[config.mk]
export PLATFORM = ihp-sg13g2
export DESIGN_NAME = in1_debounce_sync
export DESIGN_NICKNAME = d
export VERILOG_FILES = /design/src/rtl/in_cond_pkg.sv /design/src/rtl/in_sync_chain.sv /design/src/rtl/in1_debounce_sync.sv
export SDC_FILE = /design/constraint.sdc
export NUM_CORES = 1
export LEC_CHECK = 0
export ABC_AREA = 0
export BUFFER_PORTS_ARGS = -buffer_cell sg13g2_buf_2
export CORE_AREA = 20 20 83 86
export DETAILED_ROUTE_END_ITERATION = 10
export DIE_AREA = 0 0 103 106
export PLACE_DENSITY_LB_ADDON = 0.2
export SLEW_MARGIN = 20
export SYNTH_ARGS = -nofsm -noshare
export SYNTH_HDL_FRONTEND = slang
export SYNTH_SLANG_ARGS = --single-unit
[constraint.sdc]
create_clock -name CLK -period 0.8 [get_ports CLK]
set_clock_uncertainty 0.15 [all_clocks]
set_input_delay 0.16 -clock CLK [delete_from_list [all_inputs] [get_ports CLK]]
set_output_delay 0.16 -clock CLK [all_outputs]
set_load 0.005 [all_outputs]
[src/rtl/in_cond_pkg.sv]
// Shared types for the In1 input conditioner: debounce FSM state encoding and glitch counter width.
package in_cond_pkg;

  typedef enum logic [1:0] {
    LOW    = 2'b00,
    Q_RISE = 2'b01,
    HIGH   = 2'b10,
    Q_FALL = 2'b11
  } db_state_e;

  localparam int GLITCH_W = 8;

endpackage

[src/rtl/in_sync_chain.sv]
// Multi-flop synchroniser bringing an asynchronous single-bit input into the CLK domain.
module in_sync_chain #(
  parameter int SYNC_STAGES = 2
) (
  input  logic CLK,
  input  logic RST,
  input  logic d,
  output logic q
);

  logic [SYNC_STAGES-1:0] chain;

  always_ff @(posedge CLK or negedge RST) begin
    if (!RST) chain <= '0;
    else      chain <= {chain[SYNC_STAGES-2:0], d};
  end

  assign q = chain[SYNC_STAGES-1];

endmodule

[src/rtl/in1_debounce_sync.sv]
// Synchronises and debounces raw_in into a clean level plus edge strobes for the In1 detector.
// Optional abort counter on glitch_cnt is built when IN_COND_GLITCH_CNT_EN is defined.
module in1_debounce_sync
  import in_cond_pkg::*;
#(
  parameter int SYNC_STAGES = 2,
  parameter int DB_CYCLES   = 4
) (
  input  logic CLK,
  input  logic RST,
  input  logic raw_in,
  input  logic sample_en,
  output logic clean_out,
  output logic rise_pulse,
  output logic fall_pulse,
  output logic stable
`ifdef IN_COND_GLITCH_CNT_EN
  ,
  output logic [GLITCH_W-1:0] glitch_cnt
`endif
);

  localparam int CNT_W = $clog2(DB_CYCLES) + 1;
  localparam logic [CNT_W-1:0] CNT_LAST = CNT_W'(DB_CYCLES - 1);

  logic            s;
  db_state_e       state, state_nxt;
  logic [CNT_W-1:0] cnt, cnt_nxt;
  logic            clean_nxt, rise_nxt, fall_nxt;

  in_sync_chain #(.SYNC_STAGES(SYNC_STAGES)) u_sync (
    .CLK (CLK),
    .RST (RST),
    .d   (raw_in),
    .q   (s)
  );

  always_ff @(posedge CLK or negedge RST) begin
    if (!RST) begin
      state      <= LOW;
      cnt        <= '0;
      clean_out  <= 1'b0;
      rise_pulse <= 1'b0;
      fall_pulse <= 1'b0;
    end else begin
      state      <= state_nxt;
      cnt        <= cnt_nxt;
      clean_out  <= clean_nxt;
      rise_pulse <= rise_nxt;
      fall_pulse <= fall_nxt;
    end
  end

  // The first disagreeing sample counts as sample 1, so qualification takes DB_CYCLES samples.
  always_comb begin
    state_nxt = state;
    cnt_nxt   = cnt;
    clean_nxt = clean_out;
    rise_nxt  = 1'b0;
    fall_nxt  = 1'b0;
    if (sample_en) begin
      case (state)
        LOW: begin
          if (s) begin
            state_nxt = Q_RISE;
            cnt_nxt   = CNT_W'(1);
          end
        end
        Q_RISE: begin
          if (!s) begin
            state_nxt = LOW;
            cnt_nxt   = '0;
          end else if (cnt == CNT_LAST) begin
            state_nxt = HIGH;
            cnt_nxt   = '0;
            clean_nxt = 1'b1;
            rise_nxt  = 1'b1;
          end else begin
            cnt_nxt = cnt + CNT_W'(1);
          end
        end
        HIGH: begin
          if (!s) begin
            state_nxt = Q_FALL;
            cnt_nxt   = CNT_W'(1);
          end
        end
        Q_FALL: begin
          if (s) begin
            state_nxt = HIGH;
            cnt_nxt   = '0;
          end else if (cnt == CNT_LAST) begin
            state_nxt = LOW;
            cnt_nxt   = '0;
            clean_nxt = 1'b0;
            fall_nxt  = 1'b1;
          end else begin
            cnt_nxt = cnt + CNT_W'(1);
          end
        end
        default: begin
          state_nxt = LOW;
          cnt_nxt   = '0;
        end
      endcase
    end
  end

  always_comb begin
    stable = (state == LOW) || (state == HIGH);
  end

`ifdef IN_COND_GLITCH_CNT_EN
  logic                abort;
  logic [GLITCH_W-1:0] glitch_q;

  assign abort = sample_en &&
                 (((state == Q_RISE) && (state_nxt == LOW)) ||
                  ((state == Q_FALL) && (state_nxt == HIGH)));

  // Saturating; only reset clears it.
  always_ff @(posedge CLK or negedge RST) begin
    if (!RST)                          glitch_q <= '0;
    else if (abort && (glitch_q != '1)) glitch_q <= glitch_q + 1'b1;
  end

  assign glitch_cnt = glitch_q;
`endif

endmodule

-- Yosys cells after proc, flatten, opt, wreduce, memory -nomap -nowiden
Cells that the tools add are included.
- bits in registers: 10
- input port bits: 4
- output and inout bits: 4
- word-level logic and storage cells: 50
- $add $sub $neg: 1
- eq/ne operators: 12
- multiplexer cells: 25
- reduce and logical (&&, ||, !) cells: 6
- operator list (cell ; count):
    3-bit 2-to-1 mux ; 5
    2-bit 2-to-1 mux ; 6
    3-bit one-hot mux with 4 select lines ; 1
    1-bit 2-to-1 mux ; 11
    2-bit != test (second input constant) ; 4
    2-bit one-hot mux with 4 select lines ; 1
    6-bit AND reduction ; 1
    5-bit AND reduction ; 1
    2-bit equality test (second input constant) ; 2
    2-bit by 1-bit != test with 1-bit output (second input constant) ; 2
    3-bit by 1-bit adder with 3-bit output (second input constant) ; 1
    3-bit by 2-bit equality test with 1-bit output (second input constant) ; 1
    3-bit by 2-bit != test with 1-bit output (second input constant) ; 1
    3-bit != test (second input constant) ; 1
    3-bit AND reduction ; 1
    2-bit by 1-bit equality test with 1-bit output (second input constant) ; 1
    2-bit zero test ; 1
    1-bit one-hot mux with 2 select lines ; 1
    2-bit nonzero test ; 1
    1-bit logical OR ; 1

-- Longest topological paths before layout
Gate-level depths: netlist of the first run.
- depth in word-level cells: 5
- gate-level depth with buffers: 3
- depth with buffers taken out: 3

-- Cells and area by module
From an unflattened synthesis of the first run, not the netlist that was laid out.
- cells, all modules: 43
- area total of the unflattened synthesis: 798.3 um^2
- modules (own cells, without submodules) (module ; instances ; cells an instance ; area an instance (um^2) ; seq. area each (um^2)):
    in1_debounce_sync ; 1 ; 41 ; 700.3 ; 391.9
    in_sync_chain ; 1 ; 2 ; 98.0 ; 98.0

-- Worst setup path after synthesis of the first run
OpenSTA, ideal clock, no wires.
- path type: register -> register
- start: register state[0]
- end: register clean_out
- setup time: 122 ps
- data arrival time: 557 ps
- data required time: 528 ps
- setup slack: -28 ps
- stages on the path, launching flop included: 4
- path buffers: 0
- clock period less this slack: 828 ps
- cells stage by stage: dfrbpq_1 and3_2 nand4_1 nand3_1
- longest elaborated chain between the ends: 3
- elaborated cells on any way between the ends: 9
- those cells by class: eq/ne (6); mux (1); reduce/logical (2)
- RTL lines (what ; RTL line ; RTL):
    from (decl) ; in1_debounce_sync.sv:27 ; db_state_e state, state_nxt;
    from (signal assigned) ; in1_debounce_sync.sv:46 ; state <= state_nxt;
    2-bit by 1-bit equality test with 1-bit output or 2-bit equality test (tied branches) ; in1_debounce_sync.sv:62 ; case (state)
    2-bit by 1-bit != test with 1-bit output (no line) (tied with other cells) ; -- ;
    6-bit AND reduction (no line) ; -- ;
    to (signal assigned) ; in1_debounce_sync.sv:48 ; clean_out <= clean_nxt;
    to (decl) ; in1_debounce_sync.sv:13 ; output logic clean_out,
Several ways; a longest one is shown, not always the timed one.
A chain may end at the register's enable or synchronous reset.

-- Worst setup path after layout of the first run
- start: register state[0]
- end: output port stable
- longest elaborated chain between the ends: 2
- elaborated cells on any way between the ends: 3
- those cells by class: eq/ne (1); reduce/logical (2)
- RTL lines (what ; RTL line ; RTL):
    2-bit equality test or 2-bit zero test (tied branches) ; in1_debounce_sync.sv:110 ; stable = (state == LOW) || (state == HIGH);
    1-bit logical OR * ; in1_debounce_sync.sv:110 ;
    to (decl) ; in1_debounce_sync.sv:16 ; output logic stable
Every way passes the cells marked *; elsewhere a longest branch is shown, timed or not.

==> results of run 1 <==
[cell type report]
cell class / instances / area (um2)
flip-flops and latches: 10 / 500.8
repair buffers: 23 / 257.6
fillers: 261 / 2640
multi-input cells: 27 / 301.2
inverters: 5 / 39.92
clock buffers: 4 / 34.47
[registers in the layout, indices dropped and copies added (netlist names)]
register      count
clean_out         1
cnt               3
fall_pulse        1
rise_pulse        1
state             2
u_sync.chain      2
[worst max-delay path, delay by kind of cell (launching register included)]
| family | cells | cell delay (ps) |
|---|---|---|
| buffers and inverters | 3 | 170 |
| DFF | 1 | 210 |
[logic make-up after synthesis]
kind of cell,synth area share (%)
mux,4.525
flops,61.09
xor+xnor,3.620
compound gates,8.819
simple gates,18.55
buf+inv,3.394
[metrics by stage]
stage / power [mW] / hold slack, ps / worst slack, ps / instances
floorplan: 1.100 / 33.57 / 0.5668 / 42
finish: 1.649 / 37.98 / -52.21 / 69
global placement: 1.266 / 34.64 / -68.43 / 60
global route: 1.742 / 22.64 / -89.86 / 69
detailed placement: 1.264 / 35.84 / -73.30 / 60
CTS: 1.578 / 33.41 / -58.68 / 69
[layer usage]
metal | track usage, % | routed length [um]
Metal2 | 4.598 | 677
Metal3 | 3.390 | 579
Metal4 | 0 | 7
Metal5 | 0 | 0
[how the worst max path moves through the flow]
stage	to	start	slack, ps
after floorplan	clean_out	state[0]	0.6
after global placement	clean_out	sample_en	-70
after detailed placement	clean_out	sample_en	-70
after CTS	stable	state[0]	-60
after global routing	stable	state[0]	-90
final	stable	state[0]	-50
[report_power, final]
part	total (mW)	switching, mW	internal (mW)
registers	0.883	0.0595	0.824
logic	0.576	0.231	0.345
clock network	0.189	0.101	0.0884
total	1.65	0.392	1.26
[synthesized netlist by cell type]
library cell / number
and3_2: 1
a21oi_1: 3
nand2_2: 1
nor2b_1: 1
nor2b_2: 1
a22oi_1: 1
nor3_1: 1
o21ai_1: 2
nand3b_1: 1
nand4_1: 1
nand3_1: 3
dfrbpq_1: 10
a221oi_1: 1
xor2_1: 1
nor2_1: 2
inv_1: 5
xnor2_1: 1
mux2_1: 2
nand2_1: 4
[repair_timing]
action	CTS	global route
hold endpoints to repair	1	0
endpoints found under the setup margin	9	10
pin swaps	7	4
setup buffers	4	0
hold buffers	1	0
resized for setup	7	8
==> flow_summary.toml, run 1 <==
[outcome]
status = "complete, but fails checks"
violations = "negative setup slack"

[synthesis]
synth_top_area_share_pct = 61.09
postSynthAreaPerCell_um2 = 19.09
syn_area_um2 = 802.0
ys_types = 19
ys_ff_latch = 10
syn_inst = 42
synth_fp_nets = 46
synth_area_leaders = "dfrbpq_1 61%, mux2_1 4.5%, nand2_1 3.6%"
ys_warn_count = 1
synth_area_leader_cell = "dfrbpq_1"
ys_seq_area_share_pct = 61.09

[critical_path]
slowest_stage = "dfrbpq_2"
crit_path_max_incr_delay_ps = 210
rrSetupSlack_ps = -30
reg2reg_to = "clean_out"
crit_chain = "buf_8, inv_8, buf_8"
crit_required_ps = 490
crit_fanout = 4
reg2reg_from = "state[0]"
critPathCaptureType = "primary output"
crit_type = "reg -> out"
path_common_cell = "buf_8"
worstPathArrival_ps = 540
reg2reg_depth = 3
worst_setup_path_start_kind = "flip-flop"

[floorplan]
start_util_pct = 21.25
num_rows = 16
die_h_um = 106
coreArea_mm2 = 0.003774
die_w_um = 103
n_tap_cell = 0
ios = 8
dieArea_mm2 = 0.01092

[pwr]
powerDensity_mw_per_mm2 = 1454
worst_ir_drop_vdd_v = 0.004166
cellLeakagePower_nw = 171.1

[clocking]
clock_sinks = 10
clkSlewWorstSetupHoldPaths_ps = 50
cts_buffers = 3
htreeDepth = 1
cts_tree = "done"
clk_path_buf_depth = 2
clkLatencyLatePin_ps = 160
cts_root_buf = "buf_2"

[layout]
diodes = 0
drive_gt1_share_pct = 42.03
final_common_cell = "buf_2"
fin_area_mm2 = 0.001134
fin_nets = 74
syn_to_final_growth_pct = 41.40
final_cell_mix = "12 x buf_2, 10 x buf_1, 6 x dfrbpq_2"
finalCoreUtilization_pct = 30.05

[placement]
port_buffers = 7
place_congestion = 0.4688
hpwlAfterDp_um = 1019
place_area_um2 = 970.7

[timing]
hold_viol = 0
fmax_mhz = 1173
final.period_utilization_pct = 106.5
final.setup.tns_ps = -143.8
relSlewSlack_pct = 93.48
drv_fanout = 0
period_needed_ps = 852.2
slew_violations = 0
finalSetupViolations = 7
setup_slack_ps = -52.21
rsz0062_at_grt = "true"
tightest_slew_ps = 163.5

[global_routing]
grt_overflow = 0
grt_pass1_wl_um = 2246
grt_pass1_vias = 390
grt_usage_pct = 1.955
grt_max_degree = 9
antenna_found_initial = 0

[job]
max_cap_violations = 0

[route]
wl_per_cell_um = 18.32
drtPass1Iterations = 2
drt_iter0_drc = 8
viasPerCell = 5.174
wirelength_um = 1264
route.detailed.drc = 0
vias = 357
drtAntennaViolNets = 0

[min_path]
holdCritPathClass = "in -> async"
No activity file was read; power rests on OpenSTA's default activity.
==> run 2: changes to the inputs <==
--- a/config.mk
+++ b/config.mk
@@ -11,6 +11,7 @@
 export DETAILED_ROUTE_END_ITERATION = 10
 export DIE_AREA = 0 0 103 106
 export PLACE_DENSITY_LB_ADDON = 0.2
+export RECOVER_POWER = 25
 export SLEW_MARGIN = 20
 export SYNTH_ARGS = -nofsm -noshare
 export SYNTH_HDL_FRONTEND = slang
==> flow_summary.toml, run 2 (synthesis results as in run 1) <==
[timing]
finalSetupViolations = 7
period_needed_ps = 852.2
hold_viol = 0
setup_slack_ps = -52.21
hold_slack_ps = 49.78
drv_fanout = 0
final.period_utilization_pct = 106.5
relSlewSlack_pct = 93.48
tightest_slew_ps = 163.5
fmax_mhz = 1173
rsz0062_at_grt = "true"
slew_violations = 0

[route]
wirelength_um = 1264
route.detailed.drc = 0
drtPass1Iterations = 2
wl_per_cell_um = 18.32
drtAntennaViolNets = 0
drt_iter0_drc = 8
viasPerCell = 5.203
vias = 359

[floorplan]
die_h_um = 106
coreArea_mm2 = 0.003774
num_rows = 16
start_util_pct = 21.25
ios = 8
n_tap_cell = 0
dieArea_mm2 = 0.01092
die_w_um = 103

[critical_path]
crit_type = "reg -> out"
crit_required_ps = 490
worstPathArrival_ps = 540
rrSetupSlack_ps = -30
critPathCaptureType = "primary output"
worst_setup_path_start_kind = "flip-flop"
crit_fanout = 4
reg2reg_depth = 3

[pwr]
intPower_mw = 1.257
combPwrFrac_pct = 34.9
p_switching_mw = 0.3917
worst_ir_drop_vdd_v = 0.004165
finalPower_mw = 1.648
seq_power_share_pct = 53.6
powerDensity_mw_per_mm2 = 1456
cellLeakagePower_nw = 171.0
switching_share_pct = 23.76
pwr-share-clk_pct = 11.5

[clocking]
cts_tree = "done"
clk_path_buf_depth = 2
clkSlewWorstSetupHoldPaths_ps = 50
clkLatencyLatePin_ps = 160
cts_root_buf = "buf_2"
htreeDepth = 1
clock_sinks = 10
cts_buffers = 3

[outcome]
violations = "negative setup slack"
status = "complete, but fails checks"

[placement]
hpwlAfterDp_um = 1019
pre_cts_slack_ps = -73.30
place_area_um2 = 970.7
place_congestion = 0.4688
dp.cells = 60
port_buffers = 7

[min_path]
hold_depth = 0
holdCritPathClass = "reg -> reg"

[global_routing]
antenna_found_initial = 0
grt_pass1_vias = 390
grt_overflow = 0
grt_pass1_wl_um = 2246
grt_max_degree = 9
grt_usage_pct = 1.955

[layout]
diodes = 0
top_register = "cnt"
final_cell_mix = "11 x buf_2, 11 x buf_1, 6 x dfrbpq_2"
top_regs = "cnt: 3 flops, state: 2 flops, u_sync.chain: 2 flops"
fin_area_mm2 = 0.001132
fin_nets = 74
layout.cells.non_filler = 69
syn_to_final_growth_pct = 41.18
largest_reg_flops = 3
drive_gt1_share_pct = 40.58

[job]
max_cap_violations = 0
run 2: power by group through the flow:
stage	clock network, mW	logic (mW)	registers [mW]
global route	0.218	0.634	0.889
finish	0.189	0.576	0.883
CTS	0.196	0.500	0.881
global placement	0	0.376	0.889
detailed placement	0	0.376	0.888
floorplan	0	0.203	0.897
run 2: repair_timing:
action | 4_1_cts | 5_1_grt
pin swaps | 7 | 4
endpoints found under the hold margin | 1 | 0
setup endpoints to repair | 9 | 10
hold buffers | 1 | 0
gates resized for setup | 7 | 8
setup buffers | 4 | 0
run 2: critical path, cell delays in order, from the launching register on:
cell and delay [ps]:
dfrbpq_2 210, buf_8 90, inv_8 20, buf_8 60
run 2: worst paths after layout:
path | from | to
hold / removal | u_sync.chain[0] | u_sync.chain[1]
hold reg to reg | u_sync.chain[0] | u_sync.chain[1]
setup / recovery | state[0] | stable
min in group asynchronous | RST | cnt[0]
max in group asynchronous | RST | state[1]
setup reg to reg | state[0] | clean_out
run 2: metal layers:
| layer | part of all wire [%] | vias up | routed length, um | global-route usage, % |
|---|---|---|---|---|
| Metal5 | 0 | - | 0 | 0 |
| Metal4 | 0.55 | 0 | 7 | 0 |
| Metal3 | 46 | 2 | 581 | 3.390 |
| Metal2 | 53 | 151 | 675 | 4.598 |
| Metal1 | - | 206 | - | - |
run 2: cell type report:
cell class,instances,area [um2]
clock buffer,4,34.47
inverter,5,39.92
sequential,10,500.8
multi-input combinational,27,301.2
fill,261,2642
timing repair buffer,23,255.8
run 2: per-stage QoR:
stage                     setup TNS [ps]  util (%)
after floorplan                        0         -
after global placement            -275.2     25.72
after detailed placement          -302.5     25.72
after CTS                         -213.2     29.04
after global routing              -529.4     30.00
final                             -143.7     30.00
==> run 3: changes to the inputs <==
==> constraint.sdc (replaced) <==
create_clock -name CLK -period 1 [get_ports CLK]
set_clock_uncertainty 0.15 [all_clocks]
set_input_delay 0.2 -clock CLK [delete_from_list [all_inputs] [get_ports CLK]]
set_output_delay 0.2 -clock CLK [all_outputs]
set_load 0.005 [all_outputs]
==> flow_summary.toml, run 3 (synthesis results as in run 1) <==
[outcome]
status = "complete, no violations"

[layout]
fin_area_um2 = 927.2
syn_to_final_growth_pct = 15.61
drive_gt1_share_pct = 27.27
fin_nets = 61
final_cell_mix = "9 x buf_2, 7 x dfrbpq_1, 5 x inv_1, 4 x nand2_1"
final_common_cell = "buf_2"
top_regs = "cnt: 3 flops, state: 2 flops, u_sync.chain: 2 flops"
fill_cells = 270
top_register = "cnt"
diodes = 0
largest_reg_flops = 3

[placement]
place_congestion = 0.4954
place_area_um2 = 881.8
pre_cts_slack_ps = 64.52
hpwlAfterDp_um = 975.2
port_buffers = 7

[clocking]
clkLatencyLatePin_ps = 160
clkSlewWorstSetupHoldPaths_ps = 60
cts_root_buf = "buf_2"
clk_path_buf_depth = 2
htreeDepth = 1
clock_sinks = 10
post-cts-setup-buffers = 0
cts_buffers = 3
cts_tree = "done"

[floorplan]
num_rows = 16
ios = 8
die_w_um = 103
start_util_pct = 21.25
n_tap_cell = 0
die_h_um = 106
coreArea_mm2 = 0.003774
dieArea_mm2 = 0.01092

[global_routing]
grt_usage_pct = 1.936
grt_overflow = 0
grt_pass1_vias = 343
grt_pass1_wl_um = 2160
grt_max_degree = 9
antenna_found_initial = 0

[timing]
period_needed_ps = 906.4
setup_slack_ps = 93.62
final.period_utilization_pct = 90.64
slew_violations = 0
rsz0062_at_grt = "false"
relSlewSlack_pct = 89.98
final.setup.tns_ps = 0
fmax_mhz = 1103
tightest_slew_ps = 251.3
drv_fanout = 0
hold_viol = 0
finalSetupViolations = 0

[route]
top_layer_used = "Metal4"
wirelength_um = 1287
metal2_length_um = 615
drt_iter0_drc = 5
wl_per_cell_um = 23.40
vias = 329
drtAntennaViolNets = 0
route.detailed.drc = 0
wl_metal3_um = 668
wl_metal4_um = 3
drtPass1Iterations = 3
viasPerCell = 5.982

[critical_path]
crit_type = "reg -> reg"
reg2reg_from = "state[1]"
crit_chain = "xor2_1, nand3_1, a21oi_1"
crit_fanout = 5
slowest_stage = "dfrbpq_1"
worst_setup_path_start_kind = "flip-flop"
crit_path_max_incr_delay_ps = 250
critPathCaptureType = "flip-flop"
reg2reg_depth = 3
reg2reg_to = "cnt[2]"
worstPathArrival_ps = 790
crit_required_ps = 890
critPathLaunch = "state[1]"
rrSetupSlack_ps = 90

[min_path]
holdPathEnd = "u_sync.chain[1]"
hp-start = "u_sync.chain[0]"
hold_depth = 0
holdCritPathClass = "reg -> reg"

[pwr]
powerDensity_mw_per_mm2 = 1175
worst_ir_drop_vdd_v = 0.004462
cellLeakagePower_nw = 179.5

[job]
max_cap_violations = 0
==> run 3: power breakdown <==
part	switching (mW)	internal [mW]	total, mW
clock network	0.0842	0.0598	0.144
registers	0.0703	0.654	0.724
logic	0.107	0.115	0.222
==> run 3: through the flow <==
| step | power, mW | utilization, % | hold WS (ps) | cells |
|---|---|---|---|---|
| after floorplan | 0.8663 | - | 33.58 | 42 |
| after global placement | 0.9483 | 23.37 | 35.08 | 51 |
| after detailed placement | 0.9446 | 23.37 | 36.58 | 51 |
| after CTS | 1.089 | 24.52 | 54.86 | 55 |
| after global routing | 1.152 | 24.57 | 56.47 | 55 |
| final | 1.090 | 24.57 | 53.02 | 55 |
==> run 3: final cells by class <==
cell class                 instances  area, um2  share of cell area [%]
clock buffer                       3      27.22                   2.935
inverter                           5      27.22                   2.935
multi-input combinational         27      284.9                   30.72
sequential                        10      495.3                   53.42
timing repair buffer              10      92.53                   9.980
==> run 3: how the worst max path moves through the flow <==
stage                     slack, ps          to
final                            90      cnt[2]
after CTS                        70      stable
after global routing             40   clean_out
after floorplan                 170   clean_out
after detailed placement         60   clean_out
after global placement           80  rise_pulse
==> run 3: metal layers <==
metal,track usage (%),vias to the layer above
Metal1,-,178
Metal5,0,-
Metal4,0,0
Metal2,4.092,148
Metal3,3.687,3
==> run 3: worst max-delay path: cells and delay by family (launching register included) <==
kind | cells | cell delay, ps
AO/OA/AOI/OAI | 1 | 80
AND/OR/NAND/NOR | 1 | 110
flip-flops | 1 | 250
XOR/XNOR | 1 | 200
==> run 3: repair_timing <==
item,CTS,global route
endpoints found under the hold margin,1,0
hold buffers,1,0
setup endpoints to repair,0,2
resized for setup,0,3
